File: config.mk
export PLATFORM = ihp-sg13g2
export DESIGN_NAME = alu_mc
export DESIGN_NICKNAME = d
export VERILOG_FILES = /design/src/rtl/alu_pkg.sv /design/src/rtl/alu_muldiv_iter.sv /design/src/rtl/alu_mc.sv
export SDC_FILE = /design/constraint.sdc
export NUM_CORES = 1
export LEC_CHECK = 0
export CAP_MARGIN = 20
export CORE_ASPECT_RATIO = 0.75
export CORE_MARGIN = 25
export CORE_UTILIZATION = 34
export CTS_BUF_LIST = sg13g2_buf_16
export DETAILED_ROUTE_END_ITERATION = 7
export DONT_BUFFER_PORTS = 1
export RECOVER_POWER = 50
export SYNTH_ARGS = -nofsm -noshare
export SYNTH_HDL_FRONTEND = slang
export SYNTH_SLANG_ARGS = --single-unit
File: constraint.sdc
create_clock -name clk -period 6.9 [get_ports clk]
set_input_delay 1.38 -clock clk [delete_from_list [all_inputs] [get_ports clk]]
set_output_delay 1.38 -clock clk [all_outputs]
set_load 0.005 [all_outputs]
File: src/rtl/alu_pkg.sv
// Shared types for the multi-cycle ALU.
//   alu_op_e      : 4-bit opcode encoding (11, 14 and 15 are illegal)
//   alu_state_e   : control FSM states
//   is_multicycle : true for opcodes served by the iterative datapath
package alu_pkg;

  typedef enum logic [3:0] {
    OpAnd   = 4'd0,
    OpOr    = 4'd1,
    OpAdd   = 4'd2,
    OpXor   = 4'd3,
    OpNor   = 4'd4,
    OpSltu  = 4'd5,
    OpSub   = 4'd6,
    OpSlt   = 4'd7,
    OpSll   = 4'd8,
    OpSrl   = 4'd9,
    OpSra   = 4'd10,
    OpMultu = 4'd12,
    OpDivu  = 4'd13
  } alu_op_e;

  typedef enum logic [1:0] {
    StIdle,
    StMul,
    StDiv,
    StDone
  } alu_state_e;

  function automatic logic is_multicycle(logic [3:0] f);
    return (f == OpMultu) || (f == OpDivu);
  endfunction

endpackage

File: src/rtl/alu_muldiv_iter.sv
// Iterative unsigned multiply / divide datapath, one bit per cycle.
//   clk_i, rst_ni : clock, asynchronous active-low reset
//   start_i       : load operands and begin (op_div_i selects DIVU, else MULTU)
//   a_i, b_i      : operands, sampled only on start_i
//   done_o        : high in the final iteration cycle; lo_o/hi_o are the final
//                   result in that same cycle
//   lo_o, hi_o    : MULTU low/high product word; DIVU quotient/remainder
// Multiply: acc = {hi, lo}, lo starts as b; each step adds a to hi when
// lo[0] is set, then shifts the whole accumulator right one place.
// Divide (restoring): acc = {rem, quo}, quo starts as a; each step shifts
// one dividend bit into rem and subtracts the divisor when it fits.
// A zero divisor always "fits", which yields quo = all ones and rem = a.
module alu_muldiv_iter #(
  parameter int unsigned Width = 32
) (
  input  logic             clk_i,
  input  logic             rst_ni,
  input  logic             start_i,
  input  logic             op_div_i,
  input  logic [Width-1:0] a_i,
  input  logic [Width-1:0] b_i,
  output logic             done_o,
  output logic [Width-1:0] lo_o,
  output logic [Width-1:0] hi_o
);

  localparam int unsigned CntW = $clog2(Width);
  localparam logic [CntW-1:0] LastCnt = CntW'(Width - 1);

  logic [2*Width-1:0] acc_q, acc_step;
  logic [Width-1:0]   opnd_q;
  logic               div_q;
  logic               busy_q;
  logic [CntW-1:0]    cnt_q;

  logic [Width:0]     mul_sum;
  logic [Width:0]     rem_shift;
  logic [Width-1:0]   rem_sub;
  logic               div_ge;

  always_comb begin
    mul_sum   = {1'b0, acc_q[2*Width-1:Width]} + (acc_q[0] ? {1'b0, opnd_q} : '0);
    rem_shift = acc_q[2*Width-1:Width-1];
    div_ge    = rem_shift >= {1'b0, opnd_q};
    // The remainder after a successful subtract is below the divisor, so
    // the low Width bits carry the full result.
    rem_sub   = rem_shift[Width-1:0] - opnd_q;
    if (div_q) begin
      acc_step = {(div_ge ? rem_sub : rem_shift[Width-1:0]), acc_q[Width-2:0], div_ge};
    end else begin
      acc_step = {mul_sum, acc_q[Width-1:1]};
    end
  end

  assign done_o = busy_q && (cnt_q == LastCnt);
  assign lo_o   = acc_step[Width-1:0];
  assign hi_o   = acc_step[2*Width-1:Width];

  always_ff @(posedge clk_i or negedge rst_ni) begin
    if (!rst_ni) begin
      acc_q  <= '0;
      opnd_q <= '0;
      div_q  <= 1'b0;
      busy_q <= 1'b0;
      cnt_q  <= '0;
    end else if (start_i) begin
      acc_q  <= op_div_i ? {{Width{1'b0}}, a_i} : {{Width{1'b0}}, b_i};
      opnd_q <= op_div_i ? b_i : a_i;
      div_q  <= op_div_i;
      busy_q <= 1'b1;
      cnt_q  <= '0;
    end else if (busy_q) begin
      acc_q <= acc_step;
      cnt_q <= cnt_q + 1'b1;
      if (done_o) begin
        busy_q <= 1'b0;
      end
    end
  end

endmodule

File: src/rtl/alu_mc.sv
// Multi-cycle ALU with valid/ready handshakes on operands and result.
//   clk, reset_n         : clock, asynchronous active-low reset
//   in_valid / in_ready  : operand handshake (in_ready only in IDLE)
//   a, b, f              : operands and 4-bit opcode, captured at accept
//   out_valid/out_ready  : result handshake (out_valid only in DONE)
//   y, hi                : result; hi is MULTU high word / DIVU remainder
//   zero, ovf            : y == 0; signed overflow for ADD/SUB
// Single-cycle ops are evaluated from the live inputs and written to the
// result registers on the accept edge. MULTU/DIVU hand the operands to
// the iterative datapath and write its result on its final iteration.
module alu_mc
  import alu_pkg::*;
#(
  parameter int unsigned WIDTH = 32
) (
  input  logic             clk,
  input  logic             reset_n,
  input  logic             in_valid,
  output logic             in_ready,
  input  logic [WIDTH-1:0] a,
  input  logic [WIDTH-1:0] b,
  input  logic [3:0]       f,
  output logic             out_valid,
  input  logic             out_ready,
  output logic [WIDTH-1:0] y,
  output logic [WIDTH-1:0] hi,
  output logic             zero,
  output logic             ovf
);

  localparam int unsigned SHW = $clog2(WIDTH);

  alu_state_e state_q, state_d;

  logic [WIDTH-1:0] y_q, y_d;
  logic [WIDTH-1:0] hi_q, hi_d;
  logic             zero_q, zero_d;
  logic             ovf_q, ovf_d;

  logic             accept;
  logic             iter_start;
  logic             iter_done;
  logic [WIDTH-1:0] iter_lo, iter_hi;

  logic [WIDTH-1:0] sc_y;
  logic             sc_ovf;
  logic [WIDTH-1:0] sum, diff;
  logic             ovf_add, ovf_sub;
  logic [SHW-1:0]   shamt;

  assign in_ready   = (state_q == StIdle);
  assign accept     = in_valid && in_ready;
  assign iter_start = accept && is_multicycle(f);

  // Single-cycle combinational ops.
  always_comb begin
    shamt   = b[SHW-1:0];
    sum     = a + b;
    diff    = a - b;
    ovf_add = (a[WIDTH-1] == b[WIDTH-1]) && (sum[WIDTH-1] != a[WIDTH-1]);
    ovf_sub = (a[WIDTH-1] != b[WIDTH-1]) && (diff[WIDTH-1] != a[WIDTH-1]);
    sc_y    = '0;
    sc_ovf  = 1'b0;
    case (f)
      OpAnd:  sc_y = a & b;
      OpOr:   sc_y = a | b;
      OpAdd:  begin
        sc_y   = sum;
        sc_ovf = ovf_add;
      end
      OpXor:  sc_y = a ^ b;
      OpNor:  sc_y = ~(a | b);
      OpSltu: sc_y = {{(WIDTH-1){1'b0}}, (a < b)};
      OpSub:  begin
        sc_y   = diff;
        sc_ovf = ovf_sub;
      end
      // Sign of a-b corrected by overflow gives the true signed a<b.
      OpSlt:  sc_y = {{(WIDTH-1){1'b0}}, (diff[WIDTH-1] ^ ovf_sub)};
      OpSll:  sc_y = a << shamt;
      OpSrl:  sc_y = a >> shamt;
      OpSra:  sc_y = WIDTH'($signed(a) >>> shamt);
      default: begin
        sc_y   = '0;
        sc_ovf = 1'b0;
      end
    endcase
  end

  // Next-state and result-register load.
  always_comb begin
    state_d = state_q;
    y_d     = y_q;
    hi_d    = hi_q;
    zero_d  = zero_q;
    ovf_d   = ovf_q;
    unique case (state_q)
      StIdle: begin
        if (accept) begin
          if (f == OpMultu) begin
            state_d = StMul;
          end else if (f == OpDivu) begin
            state_d = StDiv;
          end else begin
            state_d = StDone;
            y_d     = sc_y;
            hi_d    = '0;
            zero_d  = (sc_y == '0);
            ovf_d   = sc_ovf;
          end
        end
      end
      StMul, StDiv: begin
        if (iter_done) begin
          state_d = StDone;
          y_d     = iter_lo;
          hi_d    = iter_hi;
          zero_d  = (iter_lo == '0);
          ovf_d   = 1'b0;
        end
      end
      StDone: begin
        if (out_ready) begin
          state_d = StIdle;
        end
      end
      default: state_d = StIdle;
    endcase
  end

  always_ff @(posedge clk or negedge reset_n) begin
    if (!reset_n) begin
      state_q <= StIdle;
      y_q     <= '0;
      hi_q    <= '0;
      zero_q  <= 1'b0;
      ovf_q   <= 1'b0;
    end else begin
      state_q <= state_d;
      y_q     <= y_d;
      hi_q    <= hi_d;
      zero_q  <= zero_d;
      ovf_q   <= ovf_d;
    end
  end

  alu_muldiv_iter #(
    .Width(WIDTH)
  ) u_iter (
    .clk_i   (clk),
    .rst_ni  (reset_n),
    .start_i (iter_start),
    .op_div_i(f == OpDivu),
    .a_i     (a),
    .b_i     (b),
    .done_o  (iter_done),
    .lo_o    (iter_lo),
    .hi_o    (iter_hi)
  );

  assign out_valid = (state_q == StDone);
  assign y         = y_q;
  assign hi        = hi_q;
  assign zero      = zero_q;
  assign ovf       = ovf_q;

endmodule

==> impl_metrics.csv, run 1 <==
group,metric,value,unit
clock_network,cts.sinks,171,
sta,finalHoldViolations,0,
floorplan,core_area,121000,sq um
critical_path,cp_slowest_cell,"o21ai_1",
clock_network,cts.hold.buffers_added,0,
cells_and_area,final_layout_size_suffix_gt1_frac,0.0243,
critical_path,worstReg2RegEnd,"u_iter.acc_q[62]",
critical_path,required,7.06,ns
placed_design,dpl.hpwl,99.4,mm
floorplan,dieHeight,354,um
floorplan,rows,79,
sta,final_max_slew_viol_count,0,
job,drv_cap,0,
critical_path,path_buf_inv,1,
cells_and_area,layout-area-overhead-vs-synth,-0.0912,%
critical_path,critPathMaxStageDelay,0.39,ns
routing,dr_total_vias,24620,
yosys,syn_area,41800,sq um
routing,first_pass_iters,5,
clock_network,cts_setup_buffers,0,
status,violations,"max-fanout violations",
clock_network,clk_pin_slew,0.02,ns
pwr,comb_power_share,0.493,
placed_design,globalplace.congestion,0.553,
routing,vias_per_cell,7.47,
sta,period_share,0.630,
yosys,synth_seq_cells,171,
critical_path,r2r-start,"u_iter.opnd_q[2]",
cells_and_area,instances_no_fill,3296,
routing,drc_errors,0,
pwr,power.density,179,nW/um^2
pwr,power_switching,2990,uW
sta,min_period,4.35,ns
placed_design,io_buffer_count,0,
sta,setup_tns,0,ns
floorplan,start_util,0.347,
pwr,p_leak,5.10,uW
pwr,power_frac_clock,0.194,
clock_network,clk_latency,0.30,ns
yosys,ys_types,41,
pwr,p_int,4490,uW
clock_network,clock-root-buffer,"buf_16",
grt,antenna_found_initial,0,
routing,ant_nets,0,
cells_and_area,postLayoutCoreUtil,0.346,
yosys,syn_inst,3468,
routing,drt-wirelength-per-cell,37.8,um
clock_network,ctsResizeCount,0,
clock_network,cts_tree,"built",
critical_path,path_common_cell,"o21ai_1",
yosys,synth_warnings,1,
critical_path,cp_top_family,"compound AO/OA/AOI/OAI gates",
routing,wl,125,mm
critical_path,arrival,4.51,ns
min_path,hold_end,"hi[3]",
grt,grt_pass1_wl,181,mm
cells_and_area,final_common_cell,"o21ai_1",
critical_path,crit_path_start_kind,"primary input",
yosys,syn-num-nets,3540,
min_path,min_path_cells,2,
yosys,ys_seq_area_frac,0.200,
pwr,p_seq_frac,0.313,
clock_network,htree_num_levels,5,
critical_path,reg2reg_depth,16,
floorplan,io_pins,140,
sta,finalSetupViolCount,0,
routing,first_iter_violations,1837,
critical_path,worst-setup-path-type,"primary input to flip-flop",
yosys,syn_avg_cell_area,12.1,sq um
pwr,peakVddDrop,4.49,mV
cells_and_area,diodes,0,
sta,max_freq,230,MHz
pwr,swShare,0.399,
grt,grt_pass1_vias,23827,
grt,grt_overflow,0,
cells_and_area,final_net_count,3359,
floorplan,die-area,161000,sq um
sta,worstMarginPinSlew,0.668,ns
sta,fin_skew,0.00740,ns
sta,rsz0062_at_grt,"false",
status,status,"complete, but fails checks",
placed_design,dp.cells,3236,
min_path,worstHoldPathType,"flip-flop to flip-flop",
critical_path,end_kind,"flip-flop",
yosys,synthFlopType,"dfrbpq_1",
min_path,min_from,"hi[3]",
clock_network,clk_path_buf_depth,3,
cells_and_area,most-common-layout-cells,"o21ai_1 (410), nand2_1 (398), nor2_1 (313), a21oi_1 (289), buf_1 (215)",
floorplan,nWellTaps,0,
critical_path,critPathMaxFanout,60,
clock_network,cts_buffers,49,
grt,grt_util_all_layers,0.0962,
critical_path,crit_chain,"inv_4, a221oi_1, a221oi_1, o21ai_1, o21ai_1, o21ai_1, nand4_1, nand4_1, a21o_1, a21oi_1, nor4_2, nand3b_1, nor4_2, nand4_1, o21ai_1",
grt,grt_max_degree,172,
sta,drv_fanout,1,
critical_path,rrSetupSlack,2.79,ns
floorplan,die_w,455,um
sta,relSlewSlack,0.734,
## cells by family after synthesis
kind of cell | count (synthesis) | share of synthesized area
DFF | 171 | 0.200
AOI/OAI and AO/OA | 953 | 0.229
muxes | 227 | 0.119
buffers and inverters | 577 | 0.110
and+or+nand+nor | 1380 | 0.286
xor gates and xnor gates | 160 | 0.0555
## synthesized netlist by cell type (16+ instances only)
cell type / n / area share
o21ai_1: 410 / 0.089
nand2_1: 398 / 0.069
buf_1: 326 / 0.057
nor2_1: 313 / 0.054
a21oi_1: 289 / 0.063
mux2_1: 183 / 0.079
dfrbpq_1: 171 / 0.20
inv_1: 121 / 0.016
xnor2_1: 114 / 0.040
nand3_1: 113 / 0.025
a22oi_1: 99 / 0.026
a221oi_1: 92 / 0.032
nor2b_1: 85 / 0.018
nand2b_1: 84 / 0.018
and2_1: 71 / 0.015
buf_2: 71 / 0.015
nor3_1: 65 / 0.014
a21o_1: 58 / 0.018
nand4_1: 50 / 0.013
or2_1: 47 / 0.010
xor2_1: 46 / 0.016
mux4_1: 44 / 0.040
and3_1: 42 / 0.013
buf_4: 34 / 0.012
nor4_1: 32 / 0.0083
or3_1: 19 / 0.0058
and4_1: 17 / 0.0059
buf_8: 16 / 0.0090
## stage by stage
| step | hold slack (ns) | total power [uW] | area (sq um) | setup slack [ns] |
|---|---|---|---|---|
| 2_1_floorplan | 0.270 | 5160 | 41800 | 3.05 |
| 3_3_place_gp | 0.296 | 5920 | 39500 | 2.33 |
| 3_5_place_dp | 0.301 | 5950 | 39500 | 2.33 |
| 4_1_cts | 0.307 | 7430 | 41800 | 2.65 |
| 5_1_grt | 0.328 | 7950 | 41800 | 2.24 |
| 6_report | 0.294 | 7480 | 41800 | 2.55 |
## final cells by class
| class | count | area (sq um) |
|---|---|---|
| Clock inverter | 11 | 59.9 |
| Timing Repair Buffer | 215 | 1560 |
| Sequential cell | 171 | 8380 |
| Clock buffer | 49 | 2220 |
| Inverter | 130 | 731 |
| Multi-Input combinational cell | 2720 | 28800 |
| Fill cell | 8052 | 78900 |
## routing by layer
metal | routed length [um] | vias to the layer above | share of wire | GRT usage
Metal1 | - | 11818 | - | -
Metal2 | 52600 | 11731 | 0.42 | 0.200
Metal3 | 63600 | 1015 | 0.51 | 0.180
Metal4 | 7270 | 56 | 0.058 | 0.00367
Metal5 | 1200 | - | 0.0096 | 0.00240
## power by group through the flow
stage	registers (uW)	clock network [uW]	logic (uW)
after detailed placement	2370	0	3580
after floorplan	2070	0	3080
after global placement	2370	0	3550
after global routing	2410	1500	4050
after CTS	2360	1450	3610
final	2340	1450	3690
## flip-flops by register name, indices dropped and copies added (netlist names), 2 cells and up
name and flops:
u_iter.acc_q 64, hi 32, u_iter.opnd_q 32, y 32, state_q 2, u_iter.cnt_q 5
## how the worst max path moves through the flow
stage	from	end	slack [ns]	cells after the start
after global placement	b[1]	zero	2.33	15
after floorplan	b[0]	zero	3.05	17
after detailed placement	b[1]	zero	2.33	15
after global routing	b[1]	zero	2.24	15
after CTS	b[1]	zero	2.65	15
final	b[3]	zero	2.55	15
## worst min-delay path: stages, from the launching register on
cell	delay, ns
dfrbpq_1	0.18
nand2_1	0.04
o21ai_1	0.04
Power figures use the tool's default switching activity.
==> run 2: changes to the inputs <==
clock period = 3.5 ns   (was 6.9 ns; I/O delays follow)
==> run 2 against run 1 <==
Effect of this change: the flow still finishes with violations (max-fanout violations); routed wire length up 2.1%; sequential cell count is the same; sequential power up 97%; global-route usage up 0.22 points; register-to-register slack worse by 2.6 ns; worst hold slack worse by 0.0016 ns; critical path depth rose by 2; utilization up 0.94 points; via count rose by 2.3%; die area unchanged; cell count is 3.8% higher; largest power group unchanged.
==> impl_metrics.csv, run 2 (same netlist as run 1, synthesis figures left out) <==
group,metric,value,unit
grt,grt_pass1_vias,24440,
routing,drt-wirelength-per-cell,37.2,um
placed_design,io_buffer_count,0,
floorplan,io_pins,140,
routing,dr_total_vias,25198,
critical_path,rrSetupSlack,0.22,ns
min_path,hold_end,"hi[3]",
floorplan,nWellTaps,0,
clock_network,cts.hold.buffers_added,0,
critical_path,critPathMaxStageDelay,0.32,ns
routing,first_pass_iters,5,
cells_and_area,final_cell_area,42900,sq um
cells_and_area,instances_no_fill,3421,
min_path,worstHoldPathType,"flip-flop to flip-flop",
grt,grt_pass1_wl,185,mm
critical_path,crit_path_start_kind,"flip-flop",
placed_design,globalplace.congestion,0.589,
sta,period_share,0.938,
sta,relSlewSlack,0.766,
sta,max_freq,305,MHz
sta,finalHoldViolations,0,
floorplan,dieHeight,354,um
sta,final_max_slew_viol_count,0,
grt,antenna_found_initial,0,
placed_design,placed_area,40600,sq um
floorplan,die_w,455,um
floorplan,rows,79,
cells_and_area,final_common_cell,"o21ai_1",
cells_and_area,final_net_count,3484,
critical_path,end_kind,"flip-flop",
routing,first_iter_violations,1865,
sta,rsz0062_at_grt,"true",
pwr,p_leak,5.04,uW
pwr,swShare,0.397,
sta,fin_ws,0.218,ns
clock_network,cts_tree,"built",
pwr,p_seq_frac,0.307,
grt,use_metal4,0.00306,
min_path,min_path_cells,2,
critical_path,reg2reg_depth,17,
floorplan,start_util,0.347,
cells_and_area,fillers,7984,
cells_and_area,largest_reg_flops,64,
clock_network,clk_pin_slew,0.02,ns
clock_network,clk_path_buf_depth,3,
pwr,comb_power_share,0.503,
placed_design,dp.cells,3357,
status,status,"complete, but fails checks",
grt,grt_overflow,0,
critical_path,critPathMaxFanout,7,
min_path,min_from,"hi[3]",
critical_path,worst-setup-path-type,"flip-flop to flip-flop",
clock_network,htree_num_levels,5,
status,violations,"max-fanout violations",
pwr,power_frac_clock,0.191,
routing,drc_errors,0,
cells_and_area,layout-area-overhead-vs-synth,2.61,%
floorplan,die-area,161000,sq um
sta,fin_skew,0.00845,ns
routing,ant_nets,0,
pwr,power.density,349,nW/um^2
placed_design,post-place-ws,-0.185,ns
cells_and_area,regMostFlops,"u_iter.acc_q",
grt,grt_max_degree,172,
pwr,peakVddDrop,25.6,mV
sta,drv_fanout,1,
clock_network,cts.sinks,171,
critical_path,worstReg2RegEnd,"hi[25]",
grt,metal3_usage,0.186,
critical_path,r2r-start,"u_iter.acc_q[0]",
critical_path,cp_slowest_cell,"a221oi_1",
critical_path,crit_chain,"buf_1, buf_1, o21ai_1, a21oi_1, nand4_1, a221oi_1, o21ai_1, a21o_1, a21oi_1, a221oi_1, nor4_2, a221oi_1, a21oi_2, nand3_1, and4_1, or4_1, o21ai_1",
cells_and_area,final_layout_size_suffix_gt1_frac,0.0333,
cells_and_area,most-common-layout-cells,"o21ai_1 (410), nand2_1 (398), nor2_1 (313), buf_1 (308), a21oi_1 (289)",
sta,worstMarginPinSlew,0.588,ns
sta,min_period,3.28,ns
sta,finalSetupViolCount,0,
clock_network,clk_latency,0.30,ns
critical_path,arrival,3.44,ns
floorplan,core_area,121000,sq um
critical_path,required,3.66,ns
clock_network,clock-root-buffer,"buf_16",
placed_design,dpl.hpwl,101,mm
grt,busiest_layer,"Metal2",
job,drv_cap,0,
clock_network,cts_buffers,49,
cells_and_area,diodes,0,
pwr,p_int,9040,uW
sta,whs,0.293,ns
routing,vias_per_cell,7.37,
grt,grt_util_all_layers,0.0984,
pwr,power_switching,5950,uW
routing,wl,127,mm
grt,grt_use_metal2,0.203,
## run 2: cell types whose count changed in the layout (fill, tap and decap cells not counted)
cell / previous run / this run
buf_4: 0 / 5
nor4_2: 7 / 9
buf_2: 0 / 19
nor4_1: 32 / 30
buf_8: 0 / 8
buf_1: 215 / 308
## run 2: how the worst max path moves through the flow
stage | from | to | slack, ns
detailed placement | b[2] | zero | -0.19
global placement | b[2] | zero | -0.21
finish | u_iter.acc_q[0] | hi[25] | 0.22
floorplan | b[0] | zero | 0.33
CTS | b[2] | zero | 0.11
global route | b[0] | zero | -0.008
## run 2: cell type report
cell class	instances	area, sq um	area share
repair buffers	340	2670	0.0622
clock buffers	49	2220	0.0518
inverters	130	731	0.0170
flip-flops and latches	171	8380	0.195
multi-input cells	2720	28900	0.672
clock inverters	11	59.9	0.00140
## run 2: power by group through the flow
stage / Clock, uW / Sequential [uW] / Combinational, uW
after detailed placement: 0 / 4650 / 7310
after global routing: 2950 / 4730 / 8240
after floorplan: 0 / 4090 / 6080
after global placement: 0 / 4650 / 7230
final: 2860 / 4600 / 7530
after CTS: 2860 / 4640 / 7350
## run 2: layer usage
| metal | vias to the layer above | wire, um |
|---|---|---|
| Metal1 | 12062 | - |
| Metal2 | 11911 | 52700 |
| Metal3 | 1135 | 65400 |
| Metal4 | 90 | 7770 |
| Metal5 | - | 1450 |
## run 2: worst max-delay path, delay by kind of cell (launching register included)
| kind | cells | cell delay [ns] |
|---|---|---|
| simple gates | 5 | 0.99 |
| flops | 1 | 0.30 |
| compound gates | 10 | 1.53 |
| buf+inv | 2 | 0.33 |
## run 2: stage by stage
| stage | power, uW | TNS [ns] | util |
|---|---|---|---|
| global route | 15900 | -0.00826 | 0.356 |
| floorplan | 10200 | 0 | - |
| CTS | 14900 | 0 | 0.355 |
| global placement | 11900 | -0.206 | 0.336 |
| detailed placement | 12000 | -0.185 | 0.336 |
| finish | 15000 | 0 | 0.356 |
## run 2: what timing repair did
item,4_1_cts,5_1_grt
resized for setup,0,2
endpoints found under the setup margin,0,8
setup buffers,0,4
==> run 3: changes to the inputs <==
CORE_UTILIZATION = 55   (was 34)
CTS_CLUSTER_SIZE = 5   (was not set)
PLACE_DENSITY = 0.73   (was not set)
==> run 3 against run 2 <==
Effect of this change: the flow still finishes with violations (max-fanout violations); combinational power shrank 2%; register-to-register slack gained 0.03 ns; worst hold slack gained 0.011 ns; clock-buffer cell count is the same; sequential power is essentially flat; via count grew 4.6%; non-clock buffer count shrank 3; global-route usage grew 4.8 points; clock power is essentially flat; first-iteration DRC count grew 72%; critical endpoint is now zero; largest power group unchanged; highest routed layer unchanged.
==> impl_metrics.csv, run 3 (same netlist as run 1, synthesis figures left out) <==
group,metric,value,unit
sta,worstMarginPinSlew,0.846,ns
clock_network,cts_buffers,49,
floorplan,io_pins,140,
pwr,finalPower,14800,uW
clock_network,cts.sinks,171,
cells_and_area,largest_reg_flops,64,
critical_path,rrSetupSlack,0.25,ns
cells_and_area,diodes,0,
placed_design,globalplace.congestion,0.649,
cells_and_area,layout-area-overhead-vs-synth,2.33,%
grt,grt_util_all_layers,0.146,
min_path,worstHoldPathType,"flip-flop to flip-flop",
routing,wl_metal2,49.8,mm
status,violations,"max-fanout violations",
routing,metal3_length,58.6,mm
cells_and_area,regMostFlops,"u_iter.acc_q",
clock_network,clk_path_buf_depth,3,
placed_design,io_buffer_count,0,
routing,first_iter_violations,3214,
pwr,p_leak,2.19,uW
floorplan,die_w,368,um
floorplan,core_area,74500,sq um
sta,setup_tns,0,ns
grt,antenna_found_initial,0,
clock_network,clock-root-buffer,"buf_16",
placed_design,dpl.hpwl,97.4,mm
routing,drt-wirelength-per-cell,36.3,um
sta,drv_fanout,1,
job,drv_cap,0,
min_path,min_from,"hi[3]",
clock_network,cts_tree,"built",
critical_path,required,3.66,ns
critical_path,critPathMaxFanout,43,
clock_network,clk_latency,0.29,ns
floorplan,start_util,0.562,
min_path,min_path_cells,2,
sta,max_freq,297,MHz
floorplan,rows,62,
pwr,peakVddDrop,11.6,mV
routing,drc_errors,0,
grt,busiest_layer,"Metal2",
sta,relSlewSlack,0.663,
sta,fin_skew,0.00890,ns
routing,vias_per_cell,7.71,
routing,wl,124,mm
routing,dr_total_vias,26360,
grt,grt_use_metal2,0.315,
cells_and_area,final_layout_size_suffix_gt1_frac,0.0331,
critical_path,reg2reg_depth,18,
sta,final_max_slew_viol_count,0,
grt,grt_pass1_wl,184,mm
status,status,"complete, but fails checks",
pwr,power.density,346,nW/um^2
critical_path,worstReg2RegEnd,"u_iter.acc_q[63]",
grt,metal3_usage,0.252,
critical_path,worst-setup-path-type,"primary input to flip-flop",
sta,finalHoldViolations,0,
sta,period_share,0.961,
critical_path,crit_path_start_kind,"primary input",
placed_design,dp.cells,3347,
cells_and_area,final_common_cell,"o21ai_1",
grt,grt_overflow,0,
grt,use_metal4,0.0210,
cells_and_area,final_net_count,3481,
routing,ant_nets,0,
grt,grt_max_degree,172,
floorplan,nWellTaps,0,
clock_network,htree_num_levels,5,
sta,rsz0062_at_grt,"false",
critical_path,end_kind,"flip-flop",
routing,first_pass_iters,6,
floorplan,dieHeight,289,um
clock_network,clk_pin_slew,0.02,ns
routing,metal4_length,13.5,mm
critical_path,r2r-start,"u_iter.acc_q[0]",
min_path,hold_end,"hi[3]",
sta,finalSetupViolCount,0,
sta,min_period,3.36,ns
cells_and_area,instances_no_fill,3418,
grt,grt_pass1_vias,24672,
floorplan,die-area,106000,sq um
critical_path,arrival,3.52,ns
cells_and_area,most-common-layout-cells,"o21ai_1 (410), nand2_1 (398), nor2_1 (313), buf_1 (304), a21oi_1 (289)",
-- run 3: power breakdown --
| part | total (uW) | internal [uW] | switching (uW) |
|---|---|---|---|
| sequential | 4580 | 3890 | 691 |
| clock | 2840 | 2040 | 802 |
| combinational | 7400 | 3070 | 4330 |
-- run 3: repair_timing --
| item | in CTS | in global routing |
|---|---|---|
| setup buffers | 0 | 11 |
| setup endpoints to repair | 0 | 8 |
| gates resized for setup | 0 | 0 |
| hold buffers | 0 | 0 |
-- run 3: final cells by class --
cell class,instances,area [sq um]
clock inverter,11,59.9
inverter,130,731
sequential,171,8380
fill,4243,31700
timing repair buffer,337,2570
multi-input combinational,2720,28800
clock buffer,49,2220
-- run 3: metrics by stage --
stage	hold WS (ns)	setup slack, ns	util	instance area (sq um)
after floorplan	0.270	0.325	-	41800
after global placement	0.303	0.134	0.543	40400
after detailed placement	0.306	0.0342	0.543	40400
after CTS	0.313	0.236	0.574	42700
after global routing	0.325	0.0188	0.575	42800
final	0.304	0.138	0.575	42800
-- run 3: how the worst max path moves through the flow --
stage,startpoint,cells past startpoint,to
floorplan,b[0],17,zero
global placement,b[0],17,zero
detailed placement,b[0],17,zero
CTS,u_iter.acc_q[0],17,u_iter.acc_q[57]
global route,b[1],17,zero
finish,b[2],16,zero
-- run 3: layer usage --
layer / up-vias / share of wire
Metal1: 12085 / -
Metal2: 12205 / 0.40
Metal3: 1922 / 0.47
Metal4: 148 / 0.11
Metal5: - / 0.016
-- run 3: critical path, stage by stage --
cell and delay [ns]:
inv_1 0.04, a221oi_1 0.19, a221oi_1 0.15, o21ai_1 0.36, o21ai_1 0.20, o21ai_1 0.27
nand4_1 0.24, buf_1 0.15, a21oi_2 0.08, a221oi_1 0.13, mux2_1 0.17, a221oi_1 0.23
nand4_1 0.18, nor4_2 0.17, nand4_1 0.14, o21ai_1 0.10
